**config.mk**
```make
export PLATFORM = ihp-sg13g2
export DESIGN_NAME = pixel_acq_fsm
export DESIGN_NICKNAME = d
export VERILOG_FILES = /design/src/rtl/pixel_acq_fsm_pkg.sv /design/src/rtl/pixel_scan_counter.sv /design/src/rtl/pixel_acq_fsm.sv
export SDC_FILE = /design/constraint.sdc
export NUM_CORES = 1
export LEC_CHECK = 0
export ABC_AREA = 1
export BUFFER_PORTS_ARGS = -buffer_cell sg13g2_buf_2
export CELL_PAD_IN_SITES_DETAIL_PLACEMENT = 0
export CELL_PAD_IN_SITES_GLOBAL_PLACEMENT = 1
export CORE_UTILIZATION = 48
export DETAILED_ROUTE_END_ITERATION = 6
export GPL_TIMING_DRIVEN = 0
export PLACE_DENSITY = 0.95
export SYNTH_ARGS = -nofsm -noshare
export SYNTH_HDL_FRONTEND = slang
export SYNTH_SLANG_ARGS = --single-unit
export TNS_END_PERCENT = 100
```
**constraint.sdc**
```tcl
create_clock -name clk -period 1.6 [get_ports clk]
set_input_delay 0.08 -clock clk [delete_from_list [all_inputs] [get_ports clk]]
set_output_delay 0.08 -clock clk [all_outputs]
set_load 0.1 [all_outputs]
```
**src/rtl/pixel_acq_fsm_pkg.sv**
```systemverilog
// Shared definitions for the pixel acquisition sequencer.
//   - default array geometry and ADC width, shared with the de-accumulation stage
//   - select-bus width driven to the sensor array
//   - sequencer state encoding
// RAM address convention used throughout: addr = col * PIXEL_N_ROWS + row.
package pixel_acq_fsm_pkg;

    localparam int PIXEL_N_ROWS_DEF = 24;
    localparam int PIXEL_N_COLS_DEF = 24;
    localparam int NB_ADC_DEF       = 12;

    // Width of the row/column select lines into the sensor array
    localparam int SEL_W = 5;

    typedef enum logic [3:0] {
        ST_IDLE     = 4'd0,
        ST_SELECT   = 4'd1,
        ST_SETTLE   = 4'd2,
        ST_CONVERT  = 4'd3,
        ST_WAIT_ADC = 4'd4,
        ST_WRITE    = 4'd5,
        ST_ADVANCE  = 4'd6,
        ST_DONE     = 4'd7,
        ST_ERROR    = 4'd8
    } acq_state_e;

endpackage

```
**src/rtl/pixel_scan_counter.sv**
```systemverilog
// Column-outer / row-inner scan position for the acquisition sequencer.
// Ports:
//   clk, rst      clock, asynchronous active-low reset
//   clear         restart the scan at pixel (row 0, col 0), addr 0
//   advance       step to the next pixel; ignored on the final pixel
//   row, col      current pixel coordinates
//   addr          linear RAM address of the current pixel (col*N_ROWS + row)
//   last          current pixel is the final one of the frame
module pixel_scan_counter
    import pixel_acq_fsm_pkg::*;
#(
    parameter int N_ROWS  = PIXEL_N_ROWS_DEF,
    parameter int N_COLS  = PIXEL_N_COLS_DEF,
    parameter int NB_ADDR = 10
) (
    input  logic               clk,
    input  logic               rst,
    input  logic               clear,
    input  logic               advance,
    output logic [SEL_W-1:0]   row,
    output logic [SEL_W-1:0]   col,
    output logic [NB_ADDR-1:0] addr,
    output logic               last
);

    localparam logic [SEL_W-1:0] ROW_MAX = SEL_W'(N_ROWS - 1);
    localparam logic [SEL_W-1:0] COL_MAX = SEL_W'(N_COLS - 1);

    assign last = (row == ROW_MAX) && (col == COL_MAX);

    // The address is kept as a running count rather than recomputed from
    // row/col; column-outer ordering makes the two identical.
    always_ff @(posedge clk or negedge rst) begin
        if (!rst) begin
            row  <= '0;
            col  <= '0;
            addr <= '0;
        end else if (clear) begin
            row  <= '0;
            col  <= '0;
            addr <= '0;
        end else if (advance && !last) begin
            if (row == ROW_MAX) begin
                row <= '0;
                col <= col + SEL_W'(1);
            end else begin
                row <= row + SEL_W'(1);
            end
            addr <= addr + NB_ADDR'(1);
        end
    end

endmodule

```
**src/rtl/pixel_acq_fsm.sv**
```systemverilog
// Acquisition sequencer: scans the sensor array column-outer / row-inner,
// settles, runs one ADC handshake per pixel and writes each raw sample into
// the frame RAM, then pulses o_rdy for the de-accumulation pass.
// Ports:
//   clk, rst              clock, asynchronous active-low reset
//   i_start               start a frame (only honoured in IDLE)
//   o_rdy                 one-cycle pulse: whole frame written
//   o_busy                high in every state except IDLE
//   o_err                 sticky ADC timeout flag, cleared by the next accepted start
//   o_row_sel, o_col_sel  array row/column selects
//   o_adc_start           one-cycle conversion request
//   i_adc_done, i_adc_data conversion complete strobe and its result
//   o_ram_write           RAM write enable
//   o_ram_addr            RAM write address (col*PIXEL_N_ROWS + row)
//   o_ram_value           RAM write data
module pixel_acq_fsm
    import pixel_acq_fsm_pkg::*;
#(
    parameter int PIXEL_N_ROWS  = PIXEL_N_ROWS_DEF,
    parameter int PIXEL_N_COLS  = PIXEL_N_COLS_DEF,
    parameter int NB_ADC        = NB_ADC_DEF,
    parameter int NB_ADDR       = 10,
    parameter int SETTLE_CYCLES = 4,
    parameter int ADC_TIMEOUT   = 255
) (
    input  logic               clk,
    input  logic               rst,
    input  logic               i_start,
    output logic               o_rdy,
    output logic               o_busy,
    output logic               o_err,
    output logic [SEL_W-1:0]   o_row_sel,
    output logic [SEL_W-1:0]   o_col_sel,
    output logic               o_adc_start,
    input  logic               i_adc_done,
    input  logic [NB_ADC-1:0]  i_adc_data,
    output logic               o_ram_write,
    output logic [NB_ADDR-1:0] o_ram_addr,
    output logic [NB_ADC-1:0]  o_ram_value
);

    localparam int SET_W = ($clog2(SETTLE_CYCLES + 1) > 0) ? $clog2(SETTLE_CYCLES + 1) : 1;
    localparam int TMO_W = ($clog2(ADC_TIMEOUT + 1) > 0) ? $clog2(ADC_TIMEOUT + 1) : 1;

    localparam logic [SET_W-1:0] SET_LOAD = SET_W'(SETTLE_CYCLES);
    localparam logic [SET_W-1:0] SET_ONE  = SET_W'(1);
    // Compared before the increment so ERROR is entered on the edge where
    // the count reaches ADC_TIMEOUT.
    localparam logic [TMO_W-1:0] TMO_LAST = TMO_W'(ADC_TIMEOUT - 1);

    acq_state_e state;
    acq_state_e state_next;

    logic [SET_W-1:0]   settle_cnt;
    logic [TMO_W-1:0]   tmo_cnt;
    logic [SEL_W-1:0]   scan_row;
    logic [SEL_W-1:0]   scan_col;
    logic [NB_ADDR-1:0] scan_addr;
    logic               scan_last;
    logic               start_acc;

    assign start_acc = (state == ST_IDLE) && i_start;

    pixel_scan_counter #(
        .N_ROWS  (PIXEL_N_ROWS),
        .N_COLS  (PIXEL_N_COLS),
        .NB_ADDR (NB_ADDR)
    ) u_scan (
        .clk     (clk),
        .rst     (rst),
        .clear   (start_acc),
        .advance (state == ST_ADVANCE),
        .row     (scan_row),
        .col     (scan_col),
        .addr    (scan_addr),
        .last    (scan_last)
    );

    // State register
    always_ff @(posedge clk or negedge rst) begin
        if (!rst) begin
            state <= ST_IDLE;
        end else begin
            state <= state_next;
        end
    end

    // Next-state logic
    always_comb begin
        state_next = state;
        unique case (state)
            ST_IDLE:     if (i_start) state_next = ST_SELECT;
            ST_SELECT:   state_next = (SETTLE_CYCLES == 0) ? ST_CONVERT : ST_SETTLE;
            ST_SETTLE:   if (settle_cnt == SET_ONE) state_next = ST_CONVERT;
            ST_CONVERT:  state_next = ST_WAIT_ADC;
            ST_WAIT_ADC: begin
                if (i_adc_done) begin
                    state_next = ST_WRITE;
                end else if (tmo_cnt == TMO_LAST) begin
                    state_next = ST_ERROR;
                end
            end
            ST_WRITE:    state_next = ST_ADVANCE;
            ST_ADVANCE:  state_next = scan_last ? ST_DONE : ST_SELECT;
            ST_DONE:     state_next = ST_IDLE;
            ST_ERROR:    state_next = ST_IDLE;
            default:     state_next = ST_IDLE;
        endcase
    end

    // Outputs decoded straight from the state register
    always_comb begin
        o_busy      = (state != ST_IDLE);
        o_rdy       = 1'b0;
        o_adc_start = 1'b0;
        o_ram_write = 1'b0;
        unique case (state)
            ST_CONVERT: o_adc_start = 1'b1;
            ST_WRITE:   o_ram_write = 1'b1;
            ST_DONE:    o_rdy       = 1'b1;
            default:    ;
        endcase
    end

    // Counters, sample latch and registered outputs. Everything is cleared
    // by reset so an aborted frame leaves the array and RAM ports quiet.
    always_ff @(posedge clk or negedge rst) begin
        if (!rst) begin
            settle_cnt  <= '0;
            tmo_cnt     <= '0;
            o_ram_value <= '0;
            o_ram_addr  <= '0;
            o_row_sel   <= '0;
            o_col_sel   <= '0;
            o_err       <= 1'b0;
        end else begin
            // The scan address only moves in ADVANCE, so the one-cycle lag
            // here has settled long before the next WRITE.
            o_ram_addr <= scan_addr;
            unique case (state)
                ST_IDLE: begin
                    if (i_start) o_err <= 1'b0;
                end
                ST_SELECT: begin
                    settle_cnt <= SET_LOAD;
                    o_row_sel  <= scan_row;
                    o_col_sel  <= scan_col;
                end
                ST_SETTLE: begin
                    settle_cnt <= settle_cnt - SET_ONE;
                end
                ST_CONVERT: begin
                    tmo_cnt <= '0;
                end
                ST_WAIT_ADC: begin
                    if (i_adc_done) begin
                        o_ram_value <= i_adc_data;
                    end else begin
                        tmo_cnt <= tmo_cnt + TMO_W'(1);
                    end
                end
                ST_ERROR: begin
                    o_err <= 1'b1;
                end
                default: ;
            endcase
        end
    end

endmodule

```
# --- Word-level counts from Yosys, hierarchy flattened ---
# Cells that the tools add are included.
word_totals:
  ff_bits: 68
  latch_bits: 0
  mem_bits_rw: 0
  rom_bits: 0
  in_bits: 16
  output_inout_bits: 37
  wordCells: 70
  mem_count: 0
op_classes:
  add_sub_neg: 5
  multipliers: 0
  n_div: 0
  n_lt_le_gt_ge: 0
  eq_ne: 16
  shifts: 0
  n_mux: 22
  bitwise_logic: 0
  n_reduce_logical: 16
ops:
  columns: ["operator", "count"]
  rows:
  - ["2-to-1 mux 5 bit", 6]
  - ["case mux 4 bit (7 select lines)", 1]
  - ["2-to-1 mux 10 bit", 2]
  - ["== test 4 x 3 -> 1 bit, second input constant", 4]
  - ["2-to-1 mux 4 bit", 4]
  - ["case mux 8 bit (2 select lines)", 1]
  - ["adder 10 x 1 -> 10 bit, second input constant", 1]
  - ["adder 5 x 1 -> 5 bit, second input constant", 2]
  - ["== test 5 bit, second input constant", 2]
  - ["nonzero test 2 bit", 5]
  - ["adder 8 x 1 -> 8 bit, second input constant", 1]
  - ["== test 4 x 2 -> 1 bit, second input constant", 2]
  - ["== test 8 bit, second input constant", 1]
  - ["2-to-1 mux 8 bit", 1]
  - ["AND reduction 2 bit", 4]
  - ["inequality test 2 bit, second input constant", 3]
  - ["case mux 3 bit (2 select lines)", 1]
  - ["== test 4 x 1 -> 1 bit, second input constant", 1]
  - ["== test 4 bit, second input constant", 1]
  - ["zero test 4 bit", 1]
  - ["2-to-1 mux 1 bit", 4]
  - ["nonzero test 4 bit", 1]
  - ["== test 3 x 1 -> 1 bit, second input constant", 1]
  - ["logical AND 1 bit", 3]
  - ["other kinds (6)", 6]

# --- Logic depth before layout (Yosys ltp) ---
# Gate-level depths: netlist of the first run.
depth:
  depth_word: 6
  ltp_mapped: 10
  ltp_nobuf: 9

# --- By module ---
# Synthesis of the first run repeated with hierarchy kept, for this count alone.
hier_totals:
  hier_cells: 287
  hier_area_um2: 5397.8
modules_own_cells:
  columns: ["module", "n_inst", "cells_per_inst", "area_per_inst_um2", "seq_area_each_um2"]
  rows:
  - ["pixel_acq_fsm", 1, 167, 3538.0, 2351.5]
  - ["pixel_scan_counter", 1, 120, 1859.8, 979.8]

# --- Worst setup path after synthesis of the first run ---
# No wires, ideal clock.
synth_path:
  path_kind: "flip-flop to output port"
  from: "register state[2]"
  to: "output o_rdy"
  t_arrival_ns: 1.275
  required_ns: 1.520
  slack_ns: 0.245
  stages_incl_launch_ff: 5
  path_buffers: 0
  path_cell_list: "dfrbpq_1 > inv_4 > nor2_2 > inv_2 > nor3_1"
synth_between:
  elab_chain_cells: 2
synth_lines:
  columns: ["element", "line_no", "rtl"]
  rows:
  - ["start: declaration", "pixel_acq_fsm.sv:51", "acq_state_e state;"]
  - ["start signal: assignment", "pixel_acq_fsm.sv:84", "state <= state_next;"]
  - ["== test 4 x 3 -> 1 bit", "pixel_acq_fsm.sv:117", "unique case (state)"]
  - ["2-to-1 mux 1 bit", "pixel_acq_fsm.sv:117", null]
  - ["end: declaration", "pixel_acq_fsm.sv:29", "output logic o_rdy,"]
# No other way between the ends.

# --- Worst setup path after layout of the first run ---
layout_path:
  from: "register state[3]"
  to: "output o_adc_start"
layout_between:
  elab_chain_cells: 2
layout_lines:
  columns: ["element", "line_no", "rtl"]
  rows:
  - ["== test 4 x 2 -> 1 bit", "pixel_acq_fsm.sv:117", null]
  - ["2-to-1 mux 1 bit", "pixel_acq_fsm.sv:117", null]
  - ["end: declaration", "pixel_acq_fsm.sv:34", "output logic o_adc_start,"]
# No other way between the ends.

==> results of run 1 <==
## registers in the layout, summed over array words and instances (netlist names)
signal	cells
o_col_sel	5
o_ram_addr	10
settle_cnt	3
u_scan.addr	10
u_scan.col	5
o_ram_value	12
o_err	1
state	4
tmo_cnt	8
u_scan.row	5
o_row_sel	5
## per-stage QoR
stage	utilization, %	instances	hold WS, ns
finish	60.3	438	0.0322
global route	60.3	438	0.0143
CTS	60.2	436	0.0126
detailed placement	54.3	394	0.215
global placement	53.3	378	0.213
floorplan	-	326	0.177
## area by class of cell
type	instances	area, µm²	area share [%]
Clock inverter	12	65.3	0.952
Buffer	5	49.0	0.714
Clock buffer	17	392	5.71
Timing Repair Buffer	83	815	11.9
Sequential cell	68	3330	48.5
Inverter	39	221	3.23
Multi-Input combinational cell	214	1990	29.0
## layer usage
| metal | vias to the layer above | track usage [%] | part of all wire, % |
|---|---|---|---|
| Metal3 | 33 | 10.9 | 43 |
| Metal2 | 1107 | 18.5 | 56 |
| Metal5 | - | 0 | 0 |
| Metal4 | 2 | 0 | 1.2 |
| Metal1 | 1330 | - | - |
## worst max-delay path: stages, from the launching register on
cell and delay [ns]:
dfrbpq_1 0.21, nor2_2 0.13, nand3_1 0.24, inv_1 0.18, buf_2 0.26
## kinds of logic after synthesis
| kind of cell | Yosys count |
|---|---|
| AOI/OAI and AO/OA | 36 |
| xor gates and xnor gates | 6 |
| buffers and inverters | 44 |
| DFF | 68 |
| muxes | 16 |
| and+or+nand+nor | 156 |
## how the worst max path moves through the flow
stage / from / to / slack (ns) / depth (start not counted)
CTS: state[3] / u_scan.addr[8] / 0.12 / 8
finish: state[3] / o_adc_start / 0.17 / 4
global placement: state[3] / u_scan.addr[8] / 0.40 / 6
floorplan: state[2] / o_rdy / 0.24 / 4
global route: state[3] / o_adc_start / 0.06 / 4
detailed placement: state[3] / u_scan.col[3] / 0.15 / 8
## power breakdown
part	total [mW]	internal [mW]	switching [mW]
clock network	1.25	0.775	0.477
logic	1.76	0.452	1.31
registers	2.98	2.82	0.157
total	5.99	4.05	1.94
## timing repair
action                                  4_1_cts  5_1_grt
gates resized for setup                       0        0
hold buffers                                 13        0
setup buffers                                 0        2
endpoints found under the setup margin        0        3
endpoints found under the hold margin        13        0
## cells in the final DEF, fill, tap and decap left out, types with 2 or more instances in the layout
| cell type | netlist | final |
|---|---|---|
| inv_2 | 2 | 2 |
| nand2_2 | 2 | 2 |
| buf_1 | 1 | 19 |
| nor2_1 | 34 | 34 |
| nand3_1 | 31 | 31 |
| buf_8 | 0 | 16 |
| nand2_1 | 61 | 61 |
| xnor2_1 | 5 | 5 |
| nand2b_1 | 2 | 2 |
| mux2_1 | 16 | 16 |
| dfrbpq_1 | 68 | 68 |
| dlygate4sd3_1 | 0 | 13 |
| buf_2 | 3 | 55 |
| nor2b_1 | 4 | 4 |
| nor3_1 | 11 | 11 |
| a21oi_1 | 13 | 13 |
| inv_1 | 36 | 48 |
| o21ai_1 | 21 | 21 |
| nor2_2 | 7 | 7 |
| buf_4 | 1 | 2 |
==> summary.md, run 1 <==
| Metric | Value |
|---|---|
| Post-synthesis xor/xnor area fraction | 1.56% |
| Post-synthesis compound-gate area fraction | 6.00% |
| Clk Latency, worst-skew pair | 0.33 ns |
| CP required | 1.52 ns |
| Crit Path Class | flop to output port |
| Full die area | 20400 µm² |
| Wire per inst | 22.5 µm |
| Detailed router's first-iteration violation count | 157 |
| Final HPWL DP | 7.23 mm |
| Final WS setup | 0.169 ns |
| GRT Resource Usage Total | 7.13% |
| Setup violators final | 0 |
| Share of cells above drive strength 1 | 19.6% |
| CTS tree | built |
| Top Ports | 53 |
| DP Area | 6180 µm² |
| Final Hold Vio Count | 0 |
| VDD IR max | 13.2 mV |
| Total wire length | 9.84 mm |
| Status | finished with violations |
| Max-cap viol count | 0 |
| Overflow after GRT | 0 |
| GPL Wtd Cong | 0.473 |
| Startpoint types | flop |
| Post-synth top area cell | dfrbpq_1 |
| Worst slew pin tran | 0.288 ns |
| Largest net degree at the start of global routing | 17 |
| Total CTS buffers | 17 |
| Avg Inst Size Synth | 17.1 µm² |
| Main combinational cell family by area after synthesis | simple AND/OR/NAND/NOR gates |
| Worst rel slew slack | 88.5% |
| RSZ-0062 raised after global routing | no |
| Most common cell in the netlist | dfrbpq_1 |
| Pins over their fanout limit | 1 |
| Seq/Total Area, Yosys | 59.6% |
| Wl on Metal2 | 5.50 mm |
| Final Max Tran Viols | 0 |
| Post-synthesis simple-gate area fraction | 22.8% |
| TNS Setup | 0 ns |
| Root Driver | buf_4 |
| Wire length on Metal4 | 122 µm |
| Post-Syn Nets | 342 |
| Worst R2R Path Depth | 6 |
| Initial antenna violation count | 0 |
| DR WL Metal3 | 4.21 mm |
| Via count | 2472 |
| Nets | 444 |
| Global-route wire length before repair | 16.2 mm |
| Worst clock skew | 0.00533 ns |
| Post-synth top cells | 68 x dfrbpq_1, 61 x nand2_1, 36 x inv_1, 34 x nor2_1, 31 x nand3_1 |
| Clock sinks | 68 |
| Chip Height | 143 µm |
| Post-synthesis mux area share | 5.19% |
| Reg2Reg Setup Slack | 0.20 ns |
| DRC violation count after routing | 0 |
| H-tree Lvls | 4 |
| Area Overhead vs Synth | 22.8% |
| Final Critical Period | 1.43 ns |
| Crit share post-route | 89.4% |
| Vias/cell | 5.64 |
| Initial core utilization | 49.1% |
| Final Instance Area | 6860 µm² |
| Worst reg2reg path endpoint | o_ram_value[10] |
| Antenna diodes | 0 |
| Antenna Nets Post-Route | 0 |
| Share of the synthesized area in the top cell type | 59.6% |
| Leak Pwr | 323 nW |
| Worst Hold End | o_err |
| Drt pass-1 iters | 4 |
| Synth area leaders | dfrbpq_1 60%, nand2_1 7.9%, mux2_1 5.2% |
| Ys Warns | 1 |
| Syn Inst Count | 326 |
| FMAX | 699 MHz |
| Critical path endpoint category | output port |
| Failing checks | fanout limit |
| Worst Min Path Start | i_start |
| Standard-cell rows | 28 |
| Clock Tree Buf Depth | 2 |
| Tap cells | 0 |
| Worst reg2reg path startpoint | state[1] |
| Worst hold stages | 4 |
| Fill cells | 592 |
| Distinct cells, synth | 26 |
| Vias in the first global route | 2543 |
| Pwr per Cell Area | 873 nW/µm² |
| Core Region | 11400 µm² |
| Crit Path Max Fanout | 6 |
| Syn Std Cell Area | 5590 µm² |
| Total Power | 5.99 mW |
| Worst hold path type | input pin to flop |
| Reg clk slew, reported paths | 0.03 ns |
| Die width | 143 µm |
| Critical path data arrival time | 1.35 ns |
| Place WS | 0.151 ns |
| Number of port buffers | 52 |
| #FFs+latches synth | 68 |
| Primary FF master, synth | dfrbpq_1 |
Note: power is estimated with default switching activity, not from simulation.
==> inputs of run 2 (changes only) <==
CELL_PAD_IN_SITES_GLOBAL_PLACEMENT = 2   (was 1)
CORE_UTILIZATION = 40   (was 48)
==> run 2 against run 1 <==
The run still ends with fanout limit unresolved. Sequential share of layout area up 0.051 points. Non-clock buffer count down 1. Wire length up 3.3%. Via count down 0.12%. Utilization down 8.9 points. First-iteration DRC count down 15%. Total power up 0.11%. Count of clock-buffer cells in the layout unchanged. Critical endpoint is now u_scan.addr[8].
==> summary.md, run 2 (synthesized netlist as in run 1, its figures left out) <==
| Metric | Value |
|---|---|
| Worst hold path type | input pin to flop |
| Worst clock skew | 0.00343 ns (-0.00190 ns) |
| Final Hold Vio Count | 0 (unchanged) |
| VDD IR max | 7.60 mV (-42%) |
| Setup violators final | 0 (unchanged) |
| Detailed router's first-iteration violation count | 134 (-15%) |
| Highest Signal Layer | Metal4 |
| Post-CTS sizing | 0 (unchanged) |
| CP Cell Sequence | nor2_2, nand3_1, buf_2, buf_1, buf_2, buf_1, o21ai_1, nor2_1 |
| Final Critical Period | 1.44 ns (+0.0102 ns) |
| Nets | 443 (-0.23%) |
| Tap cells | 0 (unchanged) |
| Startpoint types | flop |
| Most frequent cells in the layout | 68 x dfrbpq_1, 61 x nand2_1, 55 x buf_2 |
| Antenna Nets Post-Route | 0 (unchanged) |
| Leak Pwr | 442 nW (+37%) |
| Wl on Metal2 | 5.79 mm (+5.3%) |
| TNS Setup | 0 ns (unchanged) |
| Root Driver | buf_4 |
| Critical path endpoint category | flop |
| RSZ-0062 raised after global routing | no |
| Clock sinks | 68 (unchanged) |
| Largest net degree at the start of global routing | 17 (unchanged) |
| Top Ports | 53 (unchanged) |
| Most common cell after layout, fill and taps aside | dfrbpq_1 |
| Reg clk slew, reported paths | 0.03 ns (about the same) |
| Die width | 153 µm (+7.2%) |
| Overflow after GRT | 0 (unchanged) |
| Wire length on Metal4 | 110 µm (-9.8%) |
| DR WL Metal3 | 4.26 mm (+1.2%) |
| Hold-fix buffers, CTS | 13 (unchanged) |
| Total wire length | 10.2 mm (+3.3%) |
| Total CTS buffers | 17 (unchanged) |
| Wire per inst | 23.3 µm (+3.6%) |
| Drt pass-1 iters | 4 (unchanged) |
| Full die area | 23500 µm² (+15%) |
| Status | finished with violations |
| Initial core utilization | 41.9% (-7.2 points) |
| Global-route wire length before repair | 16.7 mm (+3.3%) |
| Biggest regs | o_ram_value (12), o_ram_addr (10), u_scan.addr (10) |
| Pins over their fanout limit | 1 (unchanged) |
| CP required | 1.82 ns (+0.30 ns) |
| Worst slew pin tran | 0.308 ns (+0.0200 ns) |
| Clock Tree Buf Depth | 2 (unchanged) |
| Pwr per Cell Area | 875 nW/µm² (+0.21%) |
| Antenna diodes | 0 (unchanged) |
| Share of cells above drive strength 1 | 19.7% (+0.045 points) |
| Final Max Tran Viols | 0 (unchanged) |
| Crit Path Class | flop to flop |
| Largest register FFs | 12 (unchanged) |
| Final HPWL DP | 7.50 mm (+3.8%) |
| Slowest-stage cell, CP | nand3_1 |
| Crit Path Max Fanout | 8 (+2) |
| Initial antenna violation count | 0 (unchanged) |
| Standard-cell rows | 30 (+7.1%) |
| Failing checks | fanout limit |
| Final core utilization | 51.4% (-8.9 points) |
| Area Overhead vs Synth | 22.6% |
| Vias in the first global route | 2639 (+3.8%) |
| Via count | 2469 (-0.12%) |
| Critical path data arrival time | 1.66 ns (+0.31 ns) |
| Clk Latency, worst-skew pair | 0.33 ns (about the same) |
| DRC violation count after routing | 0 (unchanged) |
| FMAX | 694 MHz (-0.71%) |
| GPL Wtd Cong | 0.485 (+2.5%) |
| Vias/cell | 5.65 (+0.11%) |
| Worst path max stage delay | 0.26 ns (about the same) |
| Chip Height | 153 µm (+7.2%) |
| Max-cap viol count | 0 (unchanged) |
| Core Region | 13300 µm² (+17%) |
| Number of port buffers | 52 (unchanged) |
| Crit share post-route | 90.1% (+0.64 points) |
| H-tree Lvls | 4 (unchanged) |
| CTS tree | built |
| Worst rel slew slack | 87.7% (-0.80 points) |
| Postcts setup bufs | 0 (unchanged) |
| GRT Resource Usage Total | 6.28% (-0.85 points) |
| Largest Register | o_ram_value |
[run 2: changes by cell type in the layout (fill, tap and decap cells not counted)]
cell,change
buf_1,-1
[run 2: final timing paths]
kind                                startpoint             end  slack [ns]  cells after the start
worst max register to register        state[1]  u_scan.addr[8]        0.16                      8
worst min-delay path                   i_start           o_err        0.02                      4
min in group asynchronous                  rst   u_scan.row[1]        0.08                      2
worst min register to register  u_scan.addr[8]   o_ram_addr[8]        0.22                      0
worst max-delay path                  state[1]  u_scan.addr[8]        0.16                      8
max in group asynchronous                  rst  o_ram_value[1]        1.05                      4
[run 2: metrics by stage]
stage	std cells	area [µm²]	power, mW	hold WS [ns]	setup WS (ns)
floorplan	326	5590	4.32	0.177	0.245
global placement	378	6060	4.70	0.212	0.383
detailed placement	395	6190	4.75	0.215	0.151
CTS	437	6850	6.05	0.00908	0.135
global route	437	6850	6.25	0.0146	0.0193
finish	437	6850	6.00	0.0190	0.159
[run 2: area by class of cell]
class | count | area [µm²]
Fill cell | 773 | 6480
Multi-Input combinational cell | 214 | 1990
Timing Repair Buffer | 82 | 807
Clock buffer | 17 | 392
Clock inverter | 12 | 65.3
Buffer | 5 | 49.0
Sequential cell | 68 | 3330
Inverter | 39 | 221
[run 2: critical path, delay by kind of cell, from the launching register on]
family | cells | cell delay [ns]
AND/OR/NAND/NOR | 3 | 0.44
buffers and inverters | 4 | 0.58
flip-flops | 1 | 0.22
AO/OA/AOI/OAI | 1 | 0.07
[run 2: layer usage]
metal / up-vias / GRT usage (%)
Metal5: - / 0
Metal4: 0 / 0
Metal3: 27 / 9.19
Metal2: 1116 / 16.9
Metal1: 1326 / -
[run 2: power by group]
group / internal, mW / switching (mW) / total (mW)
registers: 2.82 / 0.156 / 2.98
clock network: 0.775 / 0.496 / 1.27
logic: 0.448 / 1.30 / 1.75
